**src/rtl/ysyx_22050078_mem_arbiter_pkg.sv**
```systemverilog
// Shared encodings and default widths for the IF/LS physical-memory arbiter.
package ysyx_22050078_mem_arbiter_pkg;

    localparam int CPU_WIDTH = 64;

    typedef enum logic [1:0] {
        ST_IDLE = 2'd0,
        ST_REQ  = 2'd1,
        ST_WAIT = 2'd2
    } arb_state_t;

    // Owner value doubles as the bit index into the one-hot grant vector.
    typedef enum logic {
        OWN_IF = 1'b0,
        OWN_LS = 1'b1
    } owner_t;

    function automatic int wdog_width(input int timeout);
        return (timeout > 2) ? $clog2(timeout) : 1;
    endfunction

endpackage

```
**src/rtl/ysyx_22050078_mem_arbiter_if.sv**
```systemverilog
// Bus bundle between the fetch/LSU requesters, the arbiter and the memory model.
interface ysyx_22050078_mem_arbiter_if
    import ysyx_22050078_mem_arbiter_pkg::*;
#(
    parameter int ADDR_W = CPU_WIDTH,
    parameter int DATA_W = CPU_WIDTH
);

    logic                  if_req_valid;
    logic                  if_req_ready;
    logic [ADDR_W-1:0]     if_addr;
    logic                  if_rsp_valid;
    logic [DATA_W-1:0]     if_rdata;

    logic                  ls_req_valid;
    logic                  ls_req_ready;
    logic [ADDR_W-1:0]     ls_addr;
    logic                  ls_wen;
    logic [DATA_W-1:0]     ls_wdata;
    logic [DATA_W/8-1:0]   ls_wmask;
    logic                  ls_rsp_valid;
    logic [DATA_W-1:0]     ls_rdata;

    logic                  mem_req_valid;
    logic                  mem_req_ready;
    logic [ADDR_W-1:0]     mem_addr;
    logic                  mem_wen;
    logic [DATA_W-1:0]     mem_wdata;
    logic [DATA_W/8-1:0]   mem_wmask;
    logic                  mem_rsp_valid;
    logic [DATA_W-1:0]     mem_rdata;

    logic                  err;

    // Arbiter view: serves the requesters and drives the memory request.
    modport slave (
        input  if_req_valid, if_addr,
        output if_req_ready, if_rsp_valid, if_rdata,
        input  ls_req_valid, ls_addr, ls_wen, ls_wdata, ls_wmask,
        output ls_req_ready, ls_rsp_valid, ls_rdata,
        output mem_req_valid, mem_addr, mem_wen, mem_wdata, mem_wmask,
        input  mem_req_ready, mem_rsp_valid, mem_rdata,
        output err
    );

    // Environment view: requesters plus the memory model.
    modport master (
        output if_req_valid, if_addr,
        input  if_req_ready, if_rsp_valid, if_rdata,
        output ls_req_valid, ls_addr, ls_wen, ls_wdata, ls_wmask,
        input  ls_req_ready, ls_rsp_valid, ls_rdata,
        input  mem_req_valid, mem_addr, mem_wen, mem_wdata, mem_wmask,
        output mem_req_ready, mem_rsp_valid, mem_rdata,
        input  err
    );

endinterface

```
**src/rtl/ysyx_22050078_rr_arb2.sv**
```systemverilog
// Two-way round-robin picker: on a tie, grants the requester not granted last.
module ysyx_22050078_rr_arb2
    import ysyx_22050078_mem_arbiter_pkg::*;
(
    input  logic [1:0] valid,
    input  owner_t     last_owner,
    output logic [1:0] grant
);

    always_comb begin
        grant = valid;
        if (valid == 2'b11) begin
            grant = (last_owner == OWN_IF) ? 2'b10 : 2'b01;
        end
    end

endmodule

```
**src/rtl/ysyx_22050078_mem_arbiter.sv**
```systemverilog
// Shares the single memory port between IF and LS, one transaction at a time,
// with a watchdog that aborts a transaction whose response never arrives.
module ysyx_22050078_mem_arbiter
    import ysyx_22050078_mem_arbiter_pkg::*;
#(
    parameter int ADDR_W  = CPU_WIDTH,
    parameter int DATA_W  = CPU_WIDTH,
    parameter int TIMEOUT = 256
)(
    input  logic                         clk,
    input  logic                         rst_n,
    ysyx_22050078_mem_arbiter_if.slave   bus
);

    localparam int                MASK_W   = DATA_W / 8;
    localparam int                CNT_W    = wdog_width(TIMEOUT);
    localparam logic [CNT_W-1:0]  CNT_LAST = CNT_W'(TIMEOUT - 1);

    arb_state_t          state_q;
    arb_state_t          state_d;
    owner_t              owner_q;
    owner_t              last_owner_q;
    logic [CNT_W-1:0]    cnt_q;
    logic [ADDR_W-1:0]   addr_q;
    logic                wen_q;
    logic [DATA_W-1:0]   wdata_q;
    logic [MASK_W-1:0]   wmask_q;

    logic [1:0]          grant;
    logic                accept;
    logic                rsp_done;
    logic                timeout;

    ysyx_22050078_rr_arb2 u_rr_arb2 (
        .valid      ({bus.ls_req_valid, bus.if_req_valid}),
        .last_owner (last_owner_q),
        .grant      (grant)
    );

    assign accept   = (state_q == ST_IDLE) && (grant != 2'b00);
    assign rsp_done = (state_q == ST_WAIT) && bus.mem_rsp_valid;
    // A response landing on the last allowed cycle completes normally.
    assign timeout  = (state_q != ST_IDLE) && (cnt_q == CNT_LAST) && !rsp_done;

    always_ff @(posedge clk) begin
        if (!rst_n) begin
            state_q <= ST_IDLE;
        end else begin
            state_q <= state_d;
        end
    end

    always_comb begin
        state_d = state_q;
        unique case (state_q)
            ST_IDLE: if (accept) state_d = ST_REQ;
            ST_REQ: begin
                if (timeout) begin
                    state_d = ST_IDLE;
                end else if (bus.mem_req_ready) begin
                    state_d = ST_WAIT;
                end
            end
            ST_WAIT: if (rsp_done || timeout) state_d = ST_IDLE;
            default: state_d = ST_IDLE;
        endcase
    end

    always_ff @(posedge clk) begin
        if (!rst_n) begin
            owner_q      <= OWN_IF;
            last_owner_q <= OWN_IF;
            cnt_q        <= '0;
            addr_q       <= '0;
            wen_q        <= 1'b0;
            wdata_q      <= '0;
            wmask_q      <= '0;
        end else begin
            // Counter runs only while a transaction is in flight.
            if (state_q == ST_IDLE || state_d == ST_IDLE) begin
                cnt_q <= '0;
            end else begin
                cnt_q <= cnt_q + CNT_W'(1);
            end
            if (accept) begin
                if (grant[OWN_LS]) begin
                    owner_q      <= OWN_LS;
                    last_owner_q <= OWN_LS;
                    addr_q       <= bus.ls_addr;
                    wen_q        <= bus.ls_wen;
                    wdata_q      <= bus.ls_wdata;
                    wmask_q      <= bus.ls_wmask;
                end else begin
                    owner_q      <= OWN_IF;
                    last_owner_q <= OWN_IF;
                    addr_q       <= bus.if_addr;
                    wen_q        <= 1'b0;
                    wdata_q      <= '0;
                    wmask_q      <= '0;
                end
            end
        end
    end

    assign bus.mem_addr  = addr_q;
    assign bus.mem_wen   = wen_q;
    assign bus.mem_wdata = wdata_q;
    assign bus.mem_wmask = wmask_q;

    // Strobes are masked during reset so an abandoned transaction never answers.
    always_comb begin
        bus.if_req_ready  = 1'b0;
        bus.ls_req_ready  = 1'b0;
        bus.mem_req_valid = 1'b0;
        bus.if_rsp_valid  = 1'b0;
        bus.if_rdata      = '0;
        bus.ls_rsp_valid  = 1'b0;
        bus.ls_rdata      = '0;
        bus.err           = 1'b0;
        if (rst_n) begin
            if (state_q == ST_IDLE) begin
                bus.if_req_ready = grant[OWN_IF];
                bus.ls_req_ready = grant[OWN_LS];
            end
            bus.mem_req_valid = (state_q == ST_REQ);
            if (rsp_done || timeout) begin
                if (owner_q == OWN_LS) begin
                    bus.ls_rsp_valid = 1'b1;
                    bus.ls_rdata     = rsp_done ? bus.mem_rdata : '0;
                end else begin
                    bus.if_rsp_valid = 1'b1;
                    bus.if_rdata     = rsp_done ? bus.mem_rdata : '0;
                end
            end
            bus.err = timeout;
        end
    end

endmodule

```
**src/flat_wrapper.sv**
```systemverilog
// flat-port wrapper written by rule: the top's interface ports become plain ports
module ysyx_22050078_mem_arbiter_flat import ysyx_22050078_mem_arbiter_pkg::*;
#(
    parameter int ADDR_W  = CPU_WIDTH,
    parameter int DATA_W  = CPU_WIDTH,
    parameter int TIMEOUT = 256
)
  (clk, rst_n, bus_if_req_valid, bus_if_addr, bus_if_req_ready, bus_if_rsp_valid, bus_if_rdata, bus_ls_req_valid, bus_ls_addr, bus_ls_wen, bus_ls_wdata, bus_ls_wmask, bus_ls_req_ready, bus_ls_rsp_valid, bus_ls_rdata, bus_mem_req_valid, bus_mem_addr, bus_mem_wen, bus_mem_wdata, bus_mem_wmask, bus_mem_req_ready, bus_mem_rsp_valid, bus_mem_rdata, bus_err);
  ysyx_22050078_mem_arbiter_if #(.ADDR_W(ADDR_W), .DATA_W(DATA_W)) bus_i ();
  input  logic clk;
  input  logic rst_n;
  input wire logic [$bits(bus_i.if_req_valid)-1:0] bus_if_req_valid;
  input wire logic [$bits(bus_i.if_addr)-1:0] bus_if_addr;
  output wire logic [$bits(bus_i.if_req_ready)-1:0] bus_if_req_ready;
  output wire logic [$bits(bus_i.if_rsp_valid)-1:0] bus_if_rsp_valid;
  output wire logic [$bits(bus_i.if_rdata)-1:0] bus_if_rdata;
  input wire logic [$bits(bus_i.ls_req_valid)-1:0] bus_ls_req_valid;
  input wire logic [$bits(bus_i.ls_addr)-1:0] bus_ls_addr;
  input wire logic [$bits(bus_i.ls_wen)-1:0] bus_ls_wen;
  input wire logic [$bits(bus_i.ls_wdata)-1:0] bus_ls_wdata;
  input wire logic [$bits(bus_i.ls_wmask)-1:0] bus_ls_wmask;
  output wire logic [$bits(bus_i.ls_req_ready)-1:0] bus_ls_req_ready;
  output wire logic [$bits(bus_i.ls_rsp_valid)-1:0] bus_ls_rsp_valid;
  output wire logic [$bits(bus_i.ls_rdata)-1:0] bus_ls_rdata;
  output wire logic [$bits(bus_i.mem_req_valid)-1:0] bus_mem_req_valid;
  output wire logic [$bits(bus_i.mem_addr)-1:0] bus_mem_addr;
  output wire logic [$bits(bus_i.mem_wen)-1:0] bus_mem_wen;
  output wire logic [$bits(bus_i.mem_wdata)-1:0] bus_mem_wdata;
  output wire logic [$bits(bus_i.mem_wmask)-1:0] bus_mem_wmask;
  input wire logic [$bits(bus_i.mem_req_ready)-1:0] bus_mem_req_ready;
  input wire logic [$bits(bus_i.mem_rsp_valid)-1:0] bus_mem_rsp_valid;
  input wire logic [$bits(bus_i.mem_rdata)-1:0] bus_mem_rdata;
  output wire logic [$bits(bus_i.err)-1:0] bus_err;
  assign bus_i.if_req_valid = bus_if_req_valid;
  assign bus_i.if_addr = bus_if_addr;
  assign bus_if_req_ready = bus_i.if_req_ready;
  assign bus_if_rsp_valid = bus_i.if_rsp_valid;
  assign bus_if_rdata = bus_i.if_rdata;
  assign bus_i.ls_req_valid = bus_ls_req_valid;
  assign bus_i.ls_addr = bus_ls_addr;
  assign bus_i.ls_wen = bus_ls_wen;
  assign bus_i.ls_wdata = bus_ls_wdata;
  assign bus_i.ls_wmask = bus_ls_wmask;
  assign bus_ls_req_ready = bus_i.ls_req_ready;
  assign bus_ls_rsp_valid = bus_i.ls_rsp_valid;
  assign bus_ls_rdata = bus_i.ls_rdata;
  assign bus_mem_req_valid = bus_i.mem_req_valid;
  assign bus_mem_addr = bus_i.mem_addr;
  assign bus_mem_wen = bus_i.mem_wen;
  assign bus_mem_wdata = bus_i.mem_wdata;
  assign bus_mem_wmask = bus_i.mem_wmask;
  assign bus_i.mem_req_ready = bus_mem_req_ready;
  assign bus_i.mem_rsp_valid = bus_mem_rsp_valid;
  assign bus_i.mem_rdata = bus_mem_rdata;
  assign bus_err = bus_i.err;
  ysyx_22050078_mem_arbiter #(.ADDR_W(ADDR_W), .DATA_W(DATA_W), .TIMEOUT(TIMEOUT)) u_core (.clk(clk), .rst_n(rst_n), .bus(bus_i));
endmodule
```
**config.mk**
```make
export PLATFORM = asap7
export DESIGN_NAME = ysyx_22050078_mem_arbiter_flat
export DESIGN_NICKNAME = d
export VERILOG_FILES = /design/src/rtl/ysyx_22050078_mem_arbiter_pkg.sv /design/src/rtl/ysyx_22050078_mem_arbiter_if.sv /design/src/rtl/ysyx_22050078_rr_arb2.sv /design/src/rtl/ysyx_22050078_mem_arbiter.sv /design/src/flat_wrapper.sv
export SDC_FILE = /design/constraint.sdc
export NUM_CORES = 1
export LEC_CHECK = 0
export BUFFER_PORTS_ARGS = -buffer_cell BUFx3_ASAP7_75t_R
export CAP_MARGIN = 10
export CORE_MARGIN = 2
export CORE_UTILIZATION = 40
export CORNER = TC
export CTS_CLUSTER_DIAMETER = 5
export DETAILED_ROUTE_END_ITERATION = 10
export GPL_ROUTABILITY_DRIVEN = 0
export PLACE_DENSITY = 0.77
export SLEW_MARGIN = 20
export SYNTH_ARGS = -nofsm -noshare
export SYNTH_HDL_FRONTEND = slang
export SYNTH_SLANG_ARGS = --single-unit
```
**constraint.sdc**
```tcl
# times in ps, capacitances in fF
create_clock -name clk -period 330 [get_ports clk]
set_input_delay 99 -clock clk [delete_from_list [all_inputs] [get_ports clk]]
set_output_delay 99 -clock clk [all_outputs]
set_load 0.5 [all_outputs]
```
**After elaboration in Yosys (flattened, before gate mapping)**

Cells that the tools add are included.

- Flip-flop bits (word level): 148
- Bits of input ports: 271
- Output and inout port bits: 271
- Logic and storage cells: 56

- Add/sub/neg operators: 1
- Eq/ne operators: 4
- Muxes and demuxes: 31
- Bitwise operators: 1
- Reductions and logical operators: 12

Operators with widths:

| kind | number |
|---|---|
| 2-to-1 mux 64 bit | 9 |
| 2-to-1 mux 1 bit | 14 |
| 2-to-1 mux 2 bit | 6 |
| adder 8 x 1 -> 8 bit, second input constant | 1 |
| equality test 8 bit, second input constant | 1 |
| 2-to-1 mux 8 bit | 1 |
| one-hot mux 2 bit (3 select lines) | 1 |
| equality test 2 bit, second input constant | 2 |
| logical AND 1 bit | 4 |
| zero test 2 bit | 2 |
| nonzero test 2 bit | 2 |
| equality test 2 x 1 -> 1 bit, second input constant | 1 |
| logical OR 1 bit | 2 |
| OR reduction 2 bit | 1 |
| zero test 1 bit | 1 |
| NOT 1 bit | 1 |

**Longest topological paths before layout**

Gate-level depths: netlist (run 1).

- Word-level depth: 10
- Depth in mapped cells: 7
- Depth with buffers taken out: 4

**Modules after synthesis**

From an unflattened synthesis (run 1), not the netlist that was laid out.

- Cell total of the unflattened synthesis: 905
- Area total of the unflattened synthesis: 106.784 µm²

Modules (own cells, without submodules):

| module | times used | cells each | area each (µm²) | seq. area each (µm²) |
|---|---|---|---|---|
| ysyx_22050078_mem_arbiter | 1 | 902 | 106.507 | 43.157 |
| ysyx_22050078_rr_arb2 | 1 | 3 | 0.277 | 0.000 |

**Least setup slack after synthesis (run 1)**

Ideal clock, no wire load.

- Path kind: in2out
- Start: input bus_mem_rsp_valid
- End: output bus_if_rdata[10]
- Data arrival time: 229.8 ps
- Required time: 231.0 ps
- Slack: 1.2 ps
- Cell stages on the path: 6
- Path buffers: 2
- Cell sequence: NAND2x1 NOR2x1 AND3x1 BUFx2 BUFx2 AND2x2

- Longest elaborated chain between the ends: 6
- Elaborated cells between the ends (all ways): 8
- Those cells by class: mux: 4; reduce/logical: 4

Ends and longest elaborated chain:

| element | line | source |
|---|---|---|
| from (decl) | flat_wrapper.sv:31 | `input wire logic [$bits(bus_i.mem_rsp_valid)-1:0] bus_mem_rsp_valid;` |
| logical AND 1 bit * | ysyx_22050078_mem_arbiter.sv:41 | `assign rsp_done = (state_q == ST_WAIT) && bus.mem_rsp_valid;` |
| zero test 1 bit | ysyx_22050078_mem_arbiter.sv:43 | `assign timeout = (state_q != ST_IDLE) && (cnt_q == CNT_LAST) && !rsp_done;` |
| logical AND 1 bit | ysyx_22050078_mem_arbiter.sv:43 |  |
| logical OR 1 bit | ysyx_22050078_mem_arbiter.sv:126 | `if (rsp_done \|\| timeout) begin` |
| 2-to-1 mux 64 bit * | ysyx_22050078_mem_arbiter.sv:126 |  |
| 2-to-1 mux 64 bit * | ysyx_22050078_mem_arbiter.sv:120 | `if (rst_n) begin` |
| to (decl) | flat_wrapper.sv:16 | `output wire logic [$bits(bus_i.if_rdata)-1:0] bus_if_rdata;` |

Mark *: on every way between the ends. The rest lies on a longest branch, timed or not.

**Worst setup path in the final report (run 1)**

- Start: register u_core.cnt_q[0]
- End: output bus_if_rsp_valid

- Longest elaborated chain between the ends: 6

Ends and longest elaborated chain:

| element | line | source |
|---|---|---|
| from (decl) | ysyx_22050078_mem_arbiter.sv:23 | `logic [CNT_W-1:0] cnt_q;` |
| from (signal assigned) | ysyx_22050078_mem_arbiter.sv:83 | `cnt_q <= cnt_q + CNT_W'(1);` |
| equality test 8 bit | ysyx_22050078_mem_arbiter.sv:43 |  |
| logical AND 1 bit (2 in series) | ysyx_22050078_mem_arbiter.sv:43 |  |
| logical OR 1 bit | ysyx_22050078_mem_arbiter.sv:126 |  |
| 2-to-1 mux 1 bit | ysyx_22050078_mem_arbiter.sv:126 |  |
| 2-to-1 mux 1 bit | ysyx_22050078_mem_arbiter.sv:120 |  |
| to (decl) | flat_wrapper.sv:15 | `output wire logic [$bits(bus_i.if_rsp_valid)-1:0] bus_if_rsp_valid;` |

Every way passes these cells.

==> impl_metrics.json, run 1 <==
{
  "max_stage_delay_ps": 56,
  "synth_compound_area_share_pct": 27.49,
  "synthSimpleGateAreaFrac_pct": 23.13,
  "tightest_slew_ps": 158.0,
  "die_height_um": 20.90,
  "cap_violations": 0,
  "path_clk_slew_ps": 18,
  "syn_inst": 956,
  "wl_m4_um": 814,
  "yosys-top-cells-count": "AND2x2, DFFHQNx1, INVx1, OA211x2, BUFx2",
  "hold_violations": 0,
  "io_buffers": 541,
  "outcome": "finished with violations",
  "reg2regPathDepth": 7,
  "avgSynthCellArea_um2": 0.1195,
  "drcViolationCount": 0,
  "cts_buffer_depth": 2,
  "core_area_um2": 276.6,
  "drt_iter0_drc": 216,
  "dr.pass1.iters": 5,
  "synth_seq_cells": 148,
  "yosysUniqueCellTypes": 21,
  "ys.flop_type": "DFFHQNx1",
  "dp_slack_ps": -37.57,
  "ys_async_sr_fraction_pct": 0,
  "synthAdderAreaFrac_pct": 0,
  "cellLeakagePower_nw": 229.9,
  "worst_r2r_endpoint": "u_core.bus.mem_wdata[17]",
  "yosys_warnings": 1,
  "vias": 11270,
  "ir_drop_mv": 3.890,
  "area_growth_pct": 62.43,
  "rrSetupSlack_ps": 23,
  "crit_fanout": 2,
  "rows": 61,
  "first_global_vias": 10370,
  "period_share_pct": 124.6,
  "dp_hpwl_um": 3648,
  "slew_headroom_pct": 50.63,
  "clock_skew_ps": 6.134,
  "n_antenna_cell": 0,
  "yosysTopAreaCell": "DFFHQNx1",
  "route.antenna.remaining_nets": 0,
  "wl_m2_um": 1480,
  "cts_hold_buf": 0,
  "crit_type": "reg -> out",
  "root_buffer": "BUFx4",
  "finalCriticalPeriod_ps": 411.2,
  "fp.dieW_um": 20.90,
  "start_kind": "flop",
  "hp-start": "bus_ls_wdata[24]",
  "clk_latency_ps": 84,
  "fin_nets": 1761,
  "power.density_mw_per_mm2": 8530,
  "synth_most_common_cell": "AND2x2",
  "worst_slack_ps": -81.18,
  "cts_max_level": 4,
  "end_kind": "primary output",
  "violations": "setup timing",
  "wl_um": 4893,
  "cts.sinks": 148,
  "synth_comb_area_leader": "compound AO/OA/AOI/OAI gates",
  "syn_nets": 1227,
  "synth_area_um2": 114.2,
  "ys_seq_area_share_pct": 37.78,
  "critPathBufInv": 1,
  "max_freq_mhz": 2432,
  "cp.required_ps": 231,
  "yosysTopAreaCellShare_pct": 37.78,
  "cpLargestDelayFamily": "simple AND/OR/NAND/NOR gates",
  "netlist_top_cells_area": "DFFHQNx1, AND2x2, OA211x2, AO22x1, BUFx2",
  "grt_overflow": 0,
  "arrival_ps": 312,
  "cp_slowest_cell": "OR5x1",
  "hold_path_depth": 3,
  "drive_gt1_share_pct": 65.91,
  "wire_per_inst_um": 3.013,
  "min_delay_worst_endpoint": "u_core.bus.mem_wdata[24]",
  "grt_pass1_wl_um": 6702,
  "pin_count": 542,
  "fill_cells": 1267,
  "numCtsBuffers": 17,
  "dieArea_um2": 436.8,
  "maxSlewViolCount": 0,
  "track_usage_pct": 12.57,
  "crit_top_cell": "OR5x1",
  "tns_ps": -9422,
  "finalCoreUtilization_pct": 67.08,
  "worstPathCellList": "OR5x1, OR5x1, OAI21x1, AND3x1, BUFx3",
  "hp-class": "in -> reg",
  "rsz0062_at_grt": "true",
  "start_util_pct": 41.30,
  "cts_tree": "built",
  "r2r-start": "u_core.state_q[1]",
  "via_per_inst": 6.942,
  "synth-xor-area-share_pct": 0.4212,
  "wl_m3_um": 2113,
  "setup_viol": 134,
  "grt_start_max_net_pins": 75,
  "path_depth": 5
}
## where the power goes
group,internal [W],switching (W)
Clock,0.000283,0.000254
Sequential,0.000598,0.0000257
Combinational,0.000248,0.000174
## tightest hold or removal path: cells and delay by family
kind | cells | cell delay [ps]
buf+inv | 1 | 13
compound gates | 1 | 19
simple gates | 1 | 18
## area by class of cell
type	count	area, um2	area share (%)
well taps	122	3.558	1.917
inverters	142	6.226	3.355
multi-input cells	578	64.46	34.74
repair buffers	603	61.24	33.00
clock buffers	19	4.010	2.161
flip-flops and latches	148	43.17	23.27
clock inverters	12	2.887	1.556
## how the worst max path moves through the flow
stage	from	to	slack, ps
floorplan	bus_mem_rsp_valid	bus_if_rdata[10]	1
global placement	bus_mem_rsp_valid	bus_ls_rdata[56]	-34
detailed placement	bus_mem_rsp_valid	bus_ls_rdata[19]	-38
CTS	u_core.cnt_q[3]	bus_ls_rsp_valid	-80
global route	u_core.cnt_q[0]	bus_if_rsp_valid	-92
finish	u_core.cnt_q[0]	bus_if_rsp_valid	-81
## sequential cells by signal (all words and copies together), names as in the netlist
| signal | flops |
|---|---|
| u_core.bus.mem_wen | 1 |
| u_core.last_owner_q | 1 |
| u_core.state_q | 2 |
| u_core.cnt_q | 8 |
| u_core.bus.mem_wdata | 64 |
| u_core.bus.mem_wmask | 8 |
| u_core.bus.mem_addr | 64 |
## repair_timing
item	in CTS	in global routing
cloned	12	1
setup endpoints to repair	133	134
gates resized for setup	226	25
setup buffers	12	8
pin swaps	7	5
## logic make-up after synthesis
group	Yosys count
buffers and inverters	231
AND/OR/NAND/NOR	297
XOR/XNOR	3
AO/OA/AOI/OAI	277
flip-flops	148
## stage by stage
| stage | hold WS (ps) | power [W] | instances | area, um2 |
|---|---|---|---|---|
| floorplan | 64.74 | 0.0008640 | 956 | 114.2 |
| global placement | 67.41 | 0.001042 | 1568 | 162.8 |
| detailed placement | 66.50 | 0.001043 | 1568 | 162.8 |
| CTS | 47.67 | 0.001588 | 1623 | 184.8 |
| global route | 43.55 | 0.001625 | 1624 | 185.5 |
| finish | 48.62 | 0.001583 | 1624 | 185.5 |
## layout by cell type, fill, tap and decap left out, types with 2 or more instances in the layout
cell            n
INVx6           2
XOR2x2          3
OA21x2          3
AO21x1         66
BUFx3         478
BUFx10         18
NOR2x1          2
NAND2x1        67
AND2x4        101
DFFHQNx1      147
BUFx4f          2
INVx5           2
BUFx4           3
AND3x2          4
OR5x1           2
INVx1         141
BUFx12f        11
AND3x1          5
CKINVDCx5p33    4
AND2x2        108
AND3x4          3
OR3x1           2
BUFx6f        109
OA211x2       130
OAI21x1         5
AO22x1         73
## layer usage
layer,part of all wire [%],vias to the layer above,GRT usage [%]
M5,9.9,4,7.038
M3,43,977,23.89
M4,17,316,9.761
M2,30,5757,21.70
M7,0,-,0
M6,0,0,0
M1,-,4219,-
No activity file was read; power rests on OpenSTA's default activity.
==> run 2: changes to the inputs <==
--- a/config.mk
+++ b/config.mk
@@ -13,8 +13,10 @@
 export CTS_CLUSTER_DIAMETER = 5
 export DETAILED_ROUTE_END_ITERATION = 10
 export GPL_ROUTABILITY_DRIVEN = 0
-export PLACE_DENSITY = 0.77
+export PLACE_DENSITY = 0.78
 export SLEW_MARGIN = 20
 export SYNTH_ARGS = -nofsm -noshare
 export SYNTH_HDL_FRONTEND = slang
+export SYNTH_HIERARCHICAL = 1
+export SYNTH_MINIMUM_KEEP_SIZE = 0
 export SYNTH_SLANG_ARGS = --single-unit
==> impl_metrics.json, run 2 <==
{
  "arrival_ps": 317,
  "yosysTopAreaCellShare_pct": 40.42,
  "grt_pass1_wl_um": 6243,
  "finalCoreUtilization_pct": 72.27,
  "hold_violations": 0,
  "drive_gt1_share_pct": 66.34,
  "grt_start_max_net_pins": 64,
  "grt_overflow": 0,
  "fill_cells": 1190,
  "synth_seq_cells": 148,
  "worstPathCellList": "OR5x1, OR5x1, OAI21x1, AND3x1, BUFx3",
  "yosys_warnings": 34,
  "yosysTopAreaCell": "DFFHQNx1",
  "max_stage_delay_ps": 56,
  "outcome": "finished with violations",
  "dp_cells": 1511,
  "syn_nets": 1176,
  "ys_seq_area_share_pct": 40.42,
  "ys_async_sr_fraction_pct": 0,
  "via_per_inst": 6.867,
  "max_freq_mhz": 2401,
  "hp-start": "bus_ls_wdata[54]",
  "synth_area_um2": 106.8,
  "die_height_um": 20.34,
  "fp.dieW_um": 20.34,
  "rows": 59,
  "path_clk_slew_ps": 19,
  "slew_headroom_pct": 66.14,
  "pin_count": 542,
  "cp.required_ps": 231,
  "rrSetupSlack_ps": -15,
  "dp_hpwl_um": 3545,
  "route.antenna.remaining_nets": 0,
  "synth_comb_area_leader": "simple AND/OR/NAND/NOR gates",
  "synthSimpleGateAreaFrac_pct": 26.04,
  "layout_commonest_cell": "BUFx3",
  "cts.sinks": 148,
  "synthAdderAreaFrac_pct": 0,
  "wire_per_inst_um": 3.017,
  "root_buffer": "BUFx4",
  "drt_iter0_drc": 243,
  "tightest_slew_ps": 108.3,
  "start_util_pct": 41.24,
  "clock_skew_ps": 11.30,
  "hp-class": "in -> reg",
  "fin_nets": 1776,
  "rsz0062_at_grt": "true",
  "stdcell_count": 1636,
  "wl_um": 4935,
  "dieArea_um2": 413.6,
  "power.density_mw_per_mm2": 9409,
  "cts_max_level": 4,
  "worst_slack_ps": -86.48,
  "ys.flop_type": "DFFHQNx1",
  "vias": 11240,
  "end_kind": "primary output",
  "critPathBufInv": 1,
  "first_global_vias": 9876,
  "cts_tree": "built",
  "syn_inst": 905,
  "track_usage_pct": 12.34,
  "core_area_um2": 258.9,
  "violations": "setup timing",
  "synth_most_common_cell": "AND2x2",
  "numCtsBuffers": 17,
  "min_delay_worst_endpoint": "u_core/bus.mem_wdata[54]",
  "io_buffers": 541,
  "wl_m3_um": 2212,
  "cellLeakagePower_nw": 231.5,
  "netlist_top_cells_area": "DFFHQNx1, AND2x2, AO32x1, OA211x2, INVx1",
  "area_growth_pct": 75.23,
  "crit_type": "reg -> out",
  "wl_m4_um": 920,
  "mostFrequentLayoutCells": "BUFx3, DFFHQNx1, INVx1",
  "cp_slowest_cell": "OR5x1",
  "crit_fanout": 2,
  "finalCriticalPeriod_ps": 416.5,
  "start_kind": "flop",
  "path_depth": 5,
  "setup_viol": 210,
  "synth-xor-area-share_pct": 0.4506,
  "yosys-top-cells-count": "AND2x2, DFFHQNx1, INVx1, BUFx2, AO32x1",
  "reg2regPathDepth": 13,
  "r2r-start": "u_core/last_owner_q",
  "cts_buffer_depth": 2,
  "synth_compound_area_share_pct": 21.31,
  "worst_r2r_endpoint": "u_core/bus.mem_addr[63]",
  "maxSlewViolCount": 0,
  "wl_m2_um": 1428,
  "avgSynthCellArea_um2": 0.1180,
  "crit_top_cell": "OR5x1",
  "hold_path_depth": 2,
  "n_antenna_cell": 0,
  "cpLargestDelayFamily": "simple AND/OR/NAND/NOR gates",
  "dr.pass1.iters": 4,
  "drcViolationCount": 0,
  "ir_drop_mv": 4.711,
  "yosysUniqueCellTypes": 22,
  "clk_latency_ps": 90,
  "period_share_pct": 126.2,
  "cap_violations": 0
}
-- run 2: changes by cell type in the layout (fill, tap and decap cells not counted), moves of 22 or more --
cell	change
AO22x1	-73
BUFx3	+67
BUFx12f	+38
NAND2x1	-64
BUFx6f	-45
AND3x1	+65
AND2x4	-22
OR2x2	+64
AND2x2	-24
AO32x1	+73
OA211x2	-65
-- run 2: through the flow --
stage	total power (W)	setup WS [ps]	TNS (ps)	instance area, um2	hold WS, ps
final	0.001761	-86.48	-9997	187.1	26.03
after detailed placement	0.001088	-34.56	-3224	155.0	66.32
after CTS	0.001655	-83.54	-8457	173.1	26.28
after global routing	0.001800	-96.64	-11985	187.1	23.35
after floorplan	0.0008933	-2.166	-131.4	106.9	64.74
after global placement	0.001086	-30.77	-2912	155.0	66.89
-- run 2: per-layer routing --
metal  GRT usage [%]  share of wire, %  vias to the layer above
M4             11.39                19                      273
M2             21.20                29                     5712
M1                 -                 -                     4204
M6                 0                 0                        0
M5             5.406               7.6                        0
M3             23.30                45                     1046
M7                 0                 0                        -
-- run 2: worst max-delay path by stage --
stage	startpoint	end	slack, ps
final	u_core/cnt_q[4]	bus_if_rsp_valid	-86
after global routing	u_core/cnt_q[4]	bus_if_rsp_valid	-97
after CTS	u_core/cnt_q[4]	bus_if_rsp_valid	-84
after detailed placement	bus_mem_rsp_valid	bus_if_rdata[59]	-35
after global placement	bus_mem_rsp_valid	bus_if_rdata[45]	-31
after floorplan	rst_n	bus_if_rdata[10]	-2
-- run 2: power breakdown --
group / switching (W) / leakage [nW] / internal, W / total, W
logic: 0.000220 / 190 / 0.000350 / 0.000570
registers: 0.0000161 / 33.2 / 0.000612 / 0.000628
clock network: 0.000281 / 8.47 / 0.000282 / 0.000563
total: 0.000517 / 231 / 0.00124 / 0.00176
-- run 2: layout make-up --
class | instances | area (um2) | area share, %
Clock buffer | 18 | 3.805 | 2.034
Clock inverter | 14 | 3.674 | 1.964
Inverter | 144 | 6.663 | 3.561
Multi-Input combinational cell | 528 | 55.54 | 29.68
Sequential cell | 148 | 43.16 | 23.06
Tap cell | 118 | 3.441 | 1.839
Timing Repair Buffer | 665 | 70.65 | 37.76
Timing Repair inverter | 1 | 0.1895 | 0.1013
-- run 2: cells by family after synthesis --
kind of cell    after synthesis
flops                       148
simple gates                313
compound gates              212
xor+xnor                      3
buf+inv                     229
-- run 2: worst reg2reg max path, stage delays in order, from the launching register on --
cell      delay, ps
DFFHQNx1         66
INVx2            17
BUFx3            20
BUFx6f           16
AOI21x1          12
BUFx3            21
BUFx6f           18
BUFx12f          22
BUFx6f           24
BUFx12f          17
AND2x4           22
AO21x1           25
OR2x2            25
OA211x2          35
-- run 2: timing repair --
item                                    CTS  global route
resized for setup                       141           179
hold buffers                              0             0
endpoints found under the setup margin  133           198
pin swaps                                37            98
setup buffers                            22            29
gates cloned                             17            33
